==> config.mk <==
export PLATFORM = ihp-sg13g2
export DESIGN_NAME = spi_master_arb
export DESIGN_NICKNAME = d
export VERILOG_FILES = /design/src/rtl/spi_pkg.sv /design/src/rtl/spi_rr_arb.sv /design/src/rtl/spi_master_arb.sv
export SDC_FILE = /design/constraint.sdc
export NUM_CORES = 1
export LEC_CHECK = 0
export BUFFER_PORTS_ARGS = -buffer_cell sg13g2_buf_2
export CORE_MARGIN = 24
export CORE_UTILIZATION = 60
export CTS_CLUSTER_SIZE = 5
export DETAILED_ROUTE_END_ITERATION = 7
export PLACE_DENSITY_LB_ADDON = 0.2
export SLEW_MARGIN = 20
export SYNTH_ARGS = -nofsm -noshare
export SYNTH_HDL_FRONTEND = slang
export SYNTH_SLANG_ARGS = --single-unit
==> constraint.sdc <==
create_clock -name clk -period 3.5 [get_ports clk]
set_input_delay 0.525 -clock clk [delete_from_list [all_inputs] [get_ports clk]]
set_output_delay 0.525 -clock clk [all_outputs]
set_load 0.02 [all_outputs]
==> src/rtl/spi_pkg.sv <==
// spi_pkg: shared state encoding, default width and clog2 helper for the SPI master.
// Revision 1.0
`default_nettype none

package spi_pkg;

  typedef enum logic [1:0] {
    IDLE  = 2'd0,
    SETUP = 2'd1,
    SHIFT = 2'd2,
    GAP   = 2'd3
  } state_t;

  localparam int DEFAULT_DW = 8;

  function automatic int clog2(input int value);
    int r;
    r = 0;
    while ((1 << r) < value) r++;
    return r;
  endfunction

endpackage

`default_nettype wire

==> src/rtl/spi_rr_arb.sv <==
// spi_rr_arb: round-robin winner select with registered pointer advanced on grant.
// Revision 1.0
`default_nettype none

module spi_rr_arb
  import spi_pkg::*;
#(
  parameter int NREQ = 2,
  parameter int IDW  = clog2(NREQ)
) (
  input  logic            clk,
  input  logic            rst,
  input  logic [NREQ-1:0] req,
  input  logic            advance,
  output logic            valid,
  output logic [IDW-1:0]  winner
);

  logic [IDW-1:0] ptr;

  // Scan downwards so the lowest offset from the pointer is written last and wins.
  always_comb begin
    int idx;
    idx    = 0;
    valid  = 1'b0;
    winner = '0;
    for (int i = NREQ - 1; i >= 0; i--) begin
      idx = int'(ptr) + i;
      if (idx >= NREQ) idx = idx - NREQ;
      if (req[idx[IDW-1:0]]) begin
        valid  = 1'b1;
        winner = idx[IDW-1:0];
      end
    end
  end

  always_ff @(posedge clk or negedge rst) begin
    if (!rst) begin
      ptr <= '0;
    end else if (advance) begin
      ptr <= (winner == IDW'(NREQ - 1)) ? '0 : winner + IDW'(1);
    end
  end

endmodule

`default_nettype wire

==> src/rtl/spi_master_arb.sv <==
// spi_master_arb: round-robin shared SPI master, one DW-bit full-duplex exchange per grant.
// Revision 1.0
`default_nettype none

module spi_master_arb
  import spi_pkg::*;
#(
  parameter int NREQ    = 2,
  parameter int DW      = DEFAULT_DW,
  parameter int CLK_DIV = 2,
  localparam int IDW    = clog2(NREQ)
) (
  input  logic               clk,
  input  logic               rst,
  input  logic [NREQ-1:0]    req,
  input  logic [NREQ*DW-1:0] tx_data,
  output logic [NREQ-1:0]    gnt,
  output logic               busy,
  output logic [DW-1:0]      rx_data,
  output logic               done,
  output logic [IDW-1:0]     done_id,
  output logic               ss,
  output logic               sclk,
  output logic               mosi,
  input  logic               miso
);

  localparam int BCW  = clog2(DW) + 1;
  localparam int DIVW = clog2(CLK_DIV) + 1;
  localparam logic [DIVW-1:0] DIV_LAST = DIVW'(CLK_DIV - 1);
  localparam logic [BCW-1:0]  BIT_LAST = BCW'(DW - 1);

  state_t          state;
  logic [DIVW-1:0] div;
  logic [BCW-1:0]  bitcnt;
  logic [DW-1:0]   tx_sh;
  logic [DW-1:0]   rx_sh;
  logic [DW-1:0]   rx_next;
  logic [IDW-1:0]  owner;

  logic            arb_valid;
  logic [IDW-1:0]  arb_winner;
  logic            arb_take;
  logic [DW-1:0]   tx_sel;
  logic [NREQ-1:0] gnt_vec;
  logic            div_wrap;
  logic [DIVW-1:0] div_step;

  assign arb_take = (state == IDLE) && arb_valid;
  assign div_wrap = (div == DIV_LAST);
  assign div_step = div_wrap ? '0 : div + DIVW'(1);

  spi_rr_arb #(
    .NREQ (NREQ),
    .IDW  (IDW)
  ) u_arb (
    .clk     (clk),
    .rst     (rst),
    .req     (req),
    .advance (arb_take),
    .valid   (arb_valid),
    .winner  (arb_winner)
  );

  always_comb begin
    tx_sel  = '0;
    gnt_vec = '0;
    for (int i = 0; i < NREQ; i++) begin
      if (arb_winner == IDW'(i)) begin
        tx_sel     = tx_data[i*DW +: DW];
        gnt_vec[i] = 1'b1;
      end
    end
  end

  // miso is captured in the first clk cycle of each sclk high phase.
  always_comb begin
    rx_next = rx_sh;
    if (state == SHIFT && sclk && div == '0) rx_next = {rx_sh[DW-2:0], miso};
  end

  always_ff @(posedge clk or negedge rst) begin
    if (!rst) begin
      state   <= IDLE;
      gnt     <= '0;
      busy    <= 1'b0;
      done    <= 1'b0;
      rx_data <= '0;
      done_id <= '0;
      ss      <= 1'b0;
      sclk    <= 1'b0;
      mosi    <= 1'b0;
      div     <= '0;
      bitcnt  <= '0;
      tx_sh   <= '0;
      rx_sh   <= '0;
      owner   <= '0;
    end else begin
      gnt  <= '0;
      done <= 1'b0;
      case (state)
        IDLE: begin
          if (arb_valid) begin
            gnt    <= gnt_vec;
            tx_sh  <= tx_sel;
            mosi   <= tx_sel[DW-1];
            ss     <= 1'b1;
            busy   <= 1'b1;
            owner  <= arb_winner;
            div    <= '0;
            bitcnt <= '0;
            rx_sh  <= '0;
            state  <= SETUP;
          end
        end
        SETUP: begin
          div <= div_step;
          if (div_wrap) begin
            sclk  <= 1'b1;
            state <= SHIFT;
          end
        end
        SHIFT: begin
          div   <= div_step;
          rx_sh <= rx_next;
          if (div_wrap) begin
            if (!sclk) begin
              sclk <= 1'b1;
            end else if (bitcnt == BIT_LAST) begin
              sclk    <= 1'b0;
              ss      <= 1'b0;
              mosi    <= 1'b0;
              done    <= 1'b1;
              rx_data <= rx_next;
              done_id <= owner;
              state   <= GAP;
            end else begin
              sclk   <= 1'b0;
              bitcnt <= bitcnt + BCW'(1);
              tx_sh  <= {tx_sh[DW-2:0], 1'b0};
              mosi   <= tx_sh[DW-2];
            end
          end
        end
        GAP: begin
          div <= div_step;
          if (div_wrap) begin
            busy  <= 1'b0;
            state <= IDLE;
          end
        end
        default: state <= IDLE;
      endcase
    end
  end

endmodule

`default_nettype wire

==> impl_metrics.tcl, run 1 <==
set metrics [dict create \
    status "completed" \
    synth_top_cells_by_area "sg13g2_dfrbpq_1, sg13g2_mux2_1, sg13g2_a21o_1, sg13g2_and2_1, sg13g2_o21ai_1" \
    fanout_violations 0 \
    h-tree-depth 3 \
    post_cts.resized_instances 0 \
    synth_seq_cells 41 \
    rows 20 \
    holdPathEnd "div[1]$_DFFE_PN0P_" \
    detail_route.vias_per_cell 6.303 \
    die_area_mm2 0.01607 \
    hold_slack_ps 304.7 \
    cts_hold_repair.buffers 0 \
    io-pin-count 37 \
    root_buffer_selected_by_cts "sg13g2_buf_4" \
    yosys.area.top_type_share_pct 53.95 \
    worstHoldPathCells 2 \
    clock-skew-final_ps 2.726 \
    drv_cap 0 \
    fin_setup_tns_ps 0 \
    final_cell_mix "sg13g2_dfrbpq_1, sg13g2_buf_2, sg13g2_inv_1, sg13g2_mux2_1, sg13g2_and2_1" \
    r2r_cells 5 \
    most_frequent_standard_cell_in_the_layout_excluding_fill_and_tap_cells "sg13g2_dfrbpq_1" \
    areaGrowthSynthToFinish_pct 12.96 \
    postCtsSetupBuffers 0 \
    first_global_vias 1691 \
    detail_route.wirelength_mm 6.471 \
    clock_tree_from_tritoncts "built" \
    worst_ir_drop_vdd_mv 4.019 \
    dr.pass1.iters 4 \
    cts_max_path_buffers 2 \
    avgRoutedWirePerCell_um 25.48 \
    tapCellCount 0 \
    critical_path_source_type "flop" \
    seq_area_frac_synth_pct 53.95 \
    power.share.clock_pct 13.6 \
    syn_area_mm2 0.003723 \
    headroom_to_the_max_slew_limit_pct 82.70 \
    timing.final.hold_violations 0 \
    synth_fp_nets 216 \
    pwr-share-seq_pct 57.4 \
    pin_count_of_the_biggest_net_entering_global_routing 9 \
    drc_errors 0 \
    placeable_core_region_mm2 0.005951 \
    antenna_found_initial 0 \
    vias 1601 \
    worst_setup_hold_path_clk_slew_ps 40 \
    globalRouteOverflowTotal 0 \
    netSwitchingFraction_pct 26.25 \
    setup-violations-final 0 \
    netlist.top_cell.by_area "sg13g2_dfrbpq_1" \
    detailedPlacementHpwl_mm 5.018 \
    rsz0062_at_grt "false" \
    num_antenna_cells 0 \
    avgSynthCellArea_um2 19.09 \
    regToRegStartpoint "sclk$_DFFE_PN0P_" \
    worstPathMaxFanout 8 \
    grt_first_pass_wirelength_mm 10.33 \
    synthDistinctLibCells 27 \
    clkLatencyLatePin_ps 220 \
    portBuffers 36 \
    worst_ep_required_time_ps 3600 \
    synth_warnings 1 \
    critPathCaptureType "flop" \
    drive_gt1_share_pct 21.65 \
    timing.final.max_slew_violations 0 \
    numnets_final 270 \
    intPower_w 0.001126 \
    postSynthCellCount 195 \
    drt_first_iter_violations 146 \
    comb_power_share_pct 29.0 \
    power.static_leakage_nw 136.2 \
    final_antenna_net_count 0 \
    gp_congestion 0.5274 \
    timing_worst_slew_pin_value_ps 433.8 \
    cts_made_buffers 9 \
    r2r_setup_slack_ps 1930 \
    arrival_ps 1670 \
    cts.sink_count 41 \
    pwr_density_cell_mw_per_mm2 363.1 \
    timing.hold.worst.start "div[1]$_DFFE_PN0P_" \
    worstReg2RegEnd "done_id$_DFFE_PN0P_" \
    worst-setup-path-type "reg -> reg" \
    switchingPower_w 0.0004009 \
    worst_hold_path_type "reg -> reg" \
    floorplan.initialDensity_pct 62.56 \
    die-width_um 126.8 \
    post-route-min-period_ps 1570 \
    chip_height_um 126.8 \
    grt.total_usage_pct 5.825 \
    clock.fmax_mhz 637.1 \
    final_min_period_over_clock_period_pct 44.85 \
]
[worst max-delay path, cell delays in order (launching register included)]
cell and delay (ps):
sg13g2_dfrbpq_1 240, sg13g2_nor2b_1 150, sg13g2_nand3_1 280, sg13g2_nor2_1 350, sg13g2_buf_1 240, sg13g2_mux2_1 190
[synth_stat cells]
library cell	number
sg13g2_a21o_1	13
sg13g2_a21oi_1	13
sg13g2_a221oi_1	1
sg13g2_a22oi_1	11
sg13g2_and2_1	18
sg13g2_and3_1	1
sg13g2_buf_1	3
sg13g2_buf_16	1
sg13g2_buf_2	5
sg13g2_buf_8	1
sg13g2_dfrbpq_1	41
sg13g2_inv_1	12
sg13g2_mux2_1	19
sg13g2_mux2_2	6
sg13g2_nand2_1	5
sg13g2_nand2b_1	3
sg13g2_nand2b_2	1
sg13g2_nand3_1	6
sg13g2_nor2_1	7
sg13g2_nor2_2	1
sg13g2_nor2b_1	5
sg13g2_nor2b_2	1
sg13g2_nor3_1	3
sg13g2_nor3_2	1
sg13g2_o21ai_1	14
sg13g2_or2_1	2
sg13g2_xnor2_1	1
[through the flow]
stage	instance area (um^2)	util (%)	total power, W	worst slack, ps	instances
CTS	4206	70.67	0.001531	1931	254
global placement	4037	67.84	0.001303	1974	238
floorplan	3723	-	0.001237	2232	195
finish	4206	70.67	0.001527	1930	254
global route	4206	70.67	0.001612	1821	254
detailed placement	4037	67.84	0.001325	1944	238
[worst max path at each step]
stage / startpoint / endpoint / slack, ps / cells past startpoint
floorplan: req[0] / bitcnt[1]$_DFFE_PN0P_ / 2230 / 5
global placement: sclk$_DFFE_PN0P_ / rx_data[4]$_DFFE_PN0P_ / 1970 / 5
detailed placement: sclk$_DFFE_PN0P_ / rx_data[6]$_DFFE_PN0P_ / 1940 / 5
CTS: sclk$_DFFE_PN0P_ / rx_data[6]$_DFFE_PN0P_ / 1930 / 5
global route: sclk$_DFFE_PN0P_ / rx_data[6]$_DFFE_PN0P_ / 1820 / 5
finish: sclk$_DFFE_PN0P_ / done_id$_DFFE_PN0P_ / 1930 / 5
[logic make-up (layout without fill, tap and decap cells)]
kind of cell	count (synthesis)	count (layout)	share of synthesized area, %
compound gates	52	52	14.61
xor+xnor	1	1	0.3899
buf+inv	22	81	5.410
flops	41	41	53.95
mux	25	25	12.48
simple gates	54	54	13.16
[registers in the layout, summed over array words and instances, names as in the netlist]
signal / count
rx_data: 8
rx_sh: 8
tx_sh: 7
bitcnt: 4
div: 2
gnt: 2
state: 2
busy: 1
done: 1
done_id: 1
mosi: 1
owner: 1
sclk: 1
ss: 1
u_arb.ptr: 1
[routing by layer]
metal | vias up | wire length (um) | global-route usage, %
Metal2 | 736 | 3459 | 15.42
Metal3 | 43 | 2852 | 8.690
Metal1 | 822 | - | -
Metal4 | 0 | 159 | 0
Metal5 | - | 0 | 0
[final cells by class]
class / count / area [um^2]
Fill cell: 273 / 1745
Timing Repair Buffer: 53 / 450.0
Clock buffer: 9 / 130.6
Sequential cell: 41 / 2009
Inverter: 12 / 65.32
Clock inverter: 7 / 38.10
Multi-Input combinational cell: 132 / 1513
[power groups by stage]
| stage | Clock, W | Combinational [W] | Sequential (W) |
|---|---|---|---|
| 2_1_floorplan | 0 | 0.000351 | 0.000885 |
| 3_3_place_gp | 0 | 0.000423 | 0.000880 |
| 3_5_place_dp | 0 | 0.000440 | 0.000885 |
| 4_1_cts | 0.000212 | 0.000442 | 0.000877 |
| 5_1_grt | 0.000231 | 0.000493 | 0.000888 |
| 6_report | 0.000208 | 0.000443 | 0.000877 |
Note: power is estimated with default switching activity, not from simulation.
==> run 2: changes to the inputs <==
CORE_UTILIZATION = 50   (was 60)
clock period = 1.4 ns   (was 3.5 ns; I/O delays follow)
==> impl_metrics.tcl, run 2 (synthesized netlist as in run 1, its figures left out) <==
set metrics [dict create \
    final-instance-count-excl-fill 258 \
    worstPathMaxFanout 6 \
    tapCellCount 0 \
    arrival_ps 1370 \
    setup-violations-final 0 \
    areaGrowthSynthToFinish_pct 14.52 \
    avgRoutedWirePerCell_um 24.84 \
    worst_hold_path_type "in -> async" \
    final_cell_mix "sg13g2_dfrbpq_1, sg13g2_buf_2, sg13g2_inv_1, sg13g2_mux2_1, sg13g2_and2_1" \
    headroom_to_the_max_slew_limit_pct 91.26 \
    dr.pass1.iters 4 \
    antenna_found_initial 0 \
    chip_height_um 134.3 \
    first_global_vias 1607 \
    status "completed" \
    critical_path_source_type "flop" \
    cts_made_buffers 9 \
    fin_setup_tns_ps 0 \
    worst_ep_required_time_ps 1510 \
    grt_first_pass_wirelength_mm 10.11 \
    clock-skew-final_ps 4.730 \
    postLayoutCellArea_mm2 0.004264 \
    post-route-min-period_ps 1260 \
    io-pin-count 37 \
    floorplan.initialDensity_pct 52.11 \
    clock_tree_from_tritoncts "built" \
    drt_first_iter_violations 63 \
    nFillCells 363 \
    clkLatencyLatePin_ps 220 \
    h-tree-depth 3 \
    detail_route.vias_per_cell 6.004 \
    most_frequent_standard_cell_in_the_layout_excluding_fill_and_tap_cells "sg13g2_dfrbpq_1" \
    post_dp_cell_area_mm2 0.004072 \
    die_area_mm2 0.01803 \
    multi_input_comb_area_mm2 0.001513 \
    clock.fmax_mhz 793.9 \
    placed_cells 241 \
    pin_count_of_the_biggest_net_entering_global_routing 9 \
    drv_cap 0 \
    detailedPlacementHpwl_mm 5.065 \
    root_buffer_selected_by_cts "sg13g2_buf_4" \
    reg_top3 "rx_data: 8 flops, rx_sh: 8 flops, tx_sh: 7 flops" \
    numnets_final 274 \
    worst-setup-path-type "reg -> reg" \
    rows 22 \
    fanout_violations 0 \
    timing.final.hold_violations 0 \
    globalRouteOverflowTotal 0 \
    timing_worst_slew_pin_value_ps 219.1 \
    final_antenna_net_count 0 \
    p_total_w 0.003855 \
    final_min_period_over_clock_period_pct 89.98 \
    worst_setup_hold_path_clk_slew_ps 50 \
    post-place-ws_ps 108.8 \
    critPathCaptureType "flop" \
    die-width_um 134.3 \
    drive_gt1_share_pct 23.26 \
    num_antenna_cells 0 \
    detail_route.wirelength_mm 6.408 \
    worst_ir_drop_vdd_mv 5.245 \
    vias 1549 \
    post_cts.resized_instances 0 \
    pwr_density_cell_mw_per_mm2 904.1 \
    gp_congestion 0.5130 \
    grt.total_usage_pct 5.050 \
    rsz0062_at_grt "false" \
    cts_max_path_buffers 2 \
    cts.sink_count 41 \
    timing.final.max_slew_violations 0 \
    placeable_core_region_mm2 0.007145 \
    drc_errors 0 \
    layout_setup_ws_ps 140.3 \
    portBuffers 36 \
    power.static_leakage_nw 206.2 \
    regArea_mm2 0.002009 \
]
run 2: final timing paths:
path | from | end | slack [ps] | cells after the start
worst max-delay path | sclk$_DFFE_PN0P_ | bitcnt[1]$_DFFE_PN0P_ | 140 | 5
worst min-delay path | rst | state[1]$_DFFE_PN0P_ | 220 | 1
worst max register to register | sclk$_DFFE_PN0P_ | bitcnt[1]$_DFFE_PN0P_ | 140 | 5
worst min register to register | bitcnt[2]$_DFFE_PN0P_ | bitcnt[2]$_DFFE_PN0P_ | 300 | 2
max in group asynchronous | rst | rx_data[5]$_DFFE_PN0P_ | 810 | 3
min in group clk | miso | rx_sh[0]$_DFFE_PN0P_ | 230 | 3
run 2: timing repair:
| action | in CTS | in global routing |
|---|---|---|
| setup buffers | 0 | 1 |
| hold buffers | 0 | 0 |
| endpoints found under the setup margin | 0 | 7 |
run 2: power breakdown:
group | switching (W) | internal, W
Sequential | 0.000153 | 0.00203
Clock | 0.000273 | 0.000251
Combinational | 0.000573 | 0.000569
run 2: metrics by stage:
| stage | hold slack, ps | utilization, % |
|---|---|---|
| floorplan | 271.5 | - |
| global placement | 289.7 | 56.98 |
| detailed placement | 294.9 | 56.98 |
| CTS | 213.6 | 59.34 |
| global route | 207.6 | 59.68 |
| finish | 216.5 | 59.68 |
run 2: final cells by class:
class | instances | share of cell area, %
clock buffer | 9 | 3.064
timing repair buffer | 57 | 11.91
inverter | 12 | 1.532
multi-input combinational | 132 | 35.49
clock inverter | 7 | 0.8936
sequential | 41 | 47.11
run 2: routing by layer:
metal | vias up | GRT usage (%) | wire, um
Metal1 | 828 | - | -
Metal2 | 695 | 13.72 | 3667
Metal3 | 26 | 7.255 | 2603
Metal4 | 0 | 0 | 136
Metal5 | - | 0 | 0
run 2: critical path, cell delays in order, from the launching register on:
cell	delay, ps
sg13g2_dfrbpq_1	230
sg13g2_nor2b_1	150
sg13g2_nand3_1	170
sg13g2_buf_1	150
sg13g2_a221oi_1	220
sg13g2_mux2_1	210
==> run 3: changes to the inputs <==
CELL_PAD_IN_SITES_DETAIL_PLACEMENT = 1   (was default)
CELL_PAD_IN_SITES_GLOBAL_PLACEMENT = 2   (was default)
CORE_ASPECT_RATIO = 0.9   (was default)
CORE_UTILIZATION = 35   (was 50)
PLACE_DENSITY_LB_ADDON = 0.1   (was 0.2)
==> impl_metrics.tcl, run 3 (synthesized netlist as in run 1, its figures left out) <==
set metrics [dict create \
    antenna_found_initial 0 \
    die_area_mm2 0.02286 \
    intPower_w 0.002838 \
    cts.sink_count 41 \
    worstPathMaxFanout 7 \
    grt_busiest_layer "Metal2" \
    worst_ep_required_time_ps 1520 \
    first_global_vias 1803 \
    pwr-share-seq_pct 56.4 \
    switchingPower_w 0.001041 \
    avgRoutedWirePerCell_um 28.00 \
    gp_congestion 0.4749 \
    timing_worst_slew_pin_value_ps 236.6 \
    portBuffers 36 \
    post_dp_cell_area_mm2 0.004104 \
    headroom_to_the_max_slew_limit_pct 90.57 \
    areaGrowthSynthToFinish_pct 15.11 \
    status "completed" \
    grt.total_usage_pct 4.673 \
    critPathCaptureType "flop" \
    post-route-min-period_ps 1283 \
    timing.final.max_slew_violations 0 \
    pin_count_of_the_biggest_net_entering_global_routing 9 \
    final_cell_mix "sg13g2_dfrbpq_1, sg13g2_buf_2, sg13g2_buf_1" \
    metal3WireLength_mm 3.437 \
    detail_route.wirelength_mm 7.335 \
    p_total_w 0.003880 \
    dr.pass1.iters 4 \
    detail_route.vias_per_cell 6.015 \
    cp_max_stage_cell "sg13g2_dfrbpq_1" \
    netSwitchingFraction_pct 26.84 \
    most_frequent_standard_cell_in_the_layout_excluding_fill_and_tap_cells "sg13g2_dfrbpq_1" \
    critical_path_source_type "flop" \
    worst_setup_hold_path_clk_slew_ps 50 \
    tapCellCount 0 \
    fin_setup_tns_ps 0 \
    worst-setup-path-type "reg -> reg" \
    sum_of_buffers_and_inverters_on_the_critical_path 1 \
    cts_max_path_buffers 2 \
    clock_tree_from_tritoncts "built" \
    rsz0062_at_grt "false" \
    wl_metal2_mm 3.845 \
    io-pin-count 37 \
    postLayoutCellArea_mm2 0.004286 \
    clkLatencyLatePin_ps 230 \
    grt_use_metal2_pct 11.09 \
    reg_top3 "rx_data: 8 flops, rx_sh: 8 flops, tx_sh: 7 flops" \
    cts_made_buffers 9 \
    setup-violations-final 0 \
    root_buffer_selected_by_cts "sg13g2_buf_4" \
    cpLargestDelayFamily "simple AND/OR/NAND/NOR gates" \
    worst_hold_path_type "in -> reg" \
    cp_slowest_stage_delay_ps 230 \
    rows 25 \
    die-width_um 156.7 \
    worst_ir_drop_vdd_mv 6.924 \
    metal3_usage_pct 7.901 \
    drt_first_iter_violations 51 \
    fanout_violations 0 \
    detailedPlacementHpwl_mm 5.694 \
    placeable_core_region_mm2 0.01025 \
    num_antenna_cells 0 \
    timing.critical_path.cells "nor2b_2 > nand3_1 > buf_2 > a221oi_1 > mux2_1" \
    comb_power_share_pct 29.7 \
    chip_height_um 145.8 \
    globalRouteOverflowTotal 0 \
    cts_hold_repair.buffers 0 \
    use_metal4_pct 0 \
    final_min_period_over_clock_period_pct 91.62 \
    h-tree-depth 3 \
    drc_errors 0 \
    timing.final.hold_violations 0 \
    pwr_density_cell_mw_per_mm2 905.3 \
    route.metal4.wl_um 52 \
    numnets_final 278 \
    floorplan.initialDensity_pct 36.32 \
    clock.fmax_mhz 779.6 \
    vias 1576 \
    grt_first_pass_wirelength_mm 11.90 \
    power.static_leakage_nw 371.7 \
    drv_cap 0 \
    clock-skew-final_ps 5.344 \
    final_antenna_net_count 0 \
    drive_gt1_share_pct 22.52 \
    power.share.clock_pct 13.8 \
    arrival_ps 1400 \
]
run 3: final cells by class:
class	count	area, um^2
Clock buffer	9	130.6
Clock inverter	7	38.10
Fill cell	715	5966
Inverter	12	65.32
Multi-Input combinational cell	132	1513
Sequential cell	41	2009
Timing Repair Buffer	61	529.8
run 3: power groups by stage:
stage	sequential, W	combinational (W)	clock (W)
floorplan	0.00221	0.000878	0
global placement	0.00220	0.00113	0
detailed placement	0.00221	0.00116	0
CTS	0.00219	0.00116	0.000557
global route	0.00223	0.00130	0.000608
finish	0.00219	0.00115	0.000537
run 3: layer usage:
layer,vias to the layer above,part of all wire (%)
Metal1,838,-
Metal2,728,52
Metal3,10,47
Metal4,0,0.71
Metal5,-,0
run 3: final timing paths:
kind | start | endpoint | slack, ps | cells past startpoint
min in group asynchronous | rst | rx_sh[0]$_DFFE_PN0P_ | 230 | 1
max in group asynchronous | rst | tx_sh[6]$_DFFE_PN0P_ | 790 | 3
min reg2reg | busy$_DFFE_PN0P_ | busy$_DFFE_PN0P_ | 300 | 2
max | state[1]$_DFFE_PN0P_ | bitcnt[1]$_DFFE_PN0P_ | 120 | 5
min | req[1] | gnt[0]$_DFF_PN0_ | 170 | 2
max reg2reg | state[1]$_DFFE_PN0P_ | bitcnt[1]$_DFFE_PN0P_ | 120 | 5
run 3: per-stage QoR:
stage / utilization (%) / instances / hold slack (ps) / setup WS [ps]
final: 41.81 / 262 / 174.9 / 117.3
after global routing: 41.81 / 262 / 161.6 / 12.92
after CTS: 41.68 / 261 / 163.1 / 100.8
after detailed placement: 40.04 / 245 / 293.7 / 121.0
after global placement: 40.04 / 245 / 292.1 / 133.8
after floorplan: - / 195 / 271.5 / 253.7
run 3: timing repair:
action,CTS,global route
setup buffers,0,1
resized for setup,0,3
endpoints found under the setup margin,0,4
run 3: worst reg2reg max path: stages (launching register included):
cell and delay, ps:
sg13g2_dfrbpq_1 230, sg13g2_nor2b_2 200, sg13g2_nand3_1 190, sg13g2_buf_2 150, sg13g2_a221oi_1 210, sg13g2_mux2_1 200
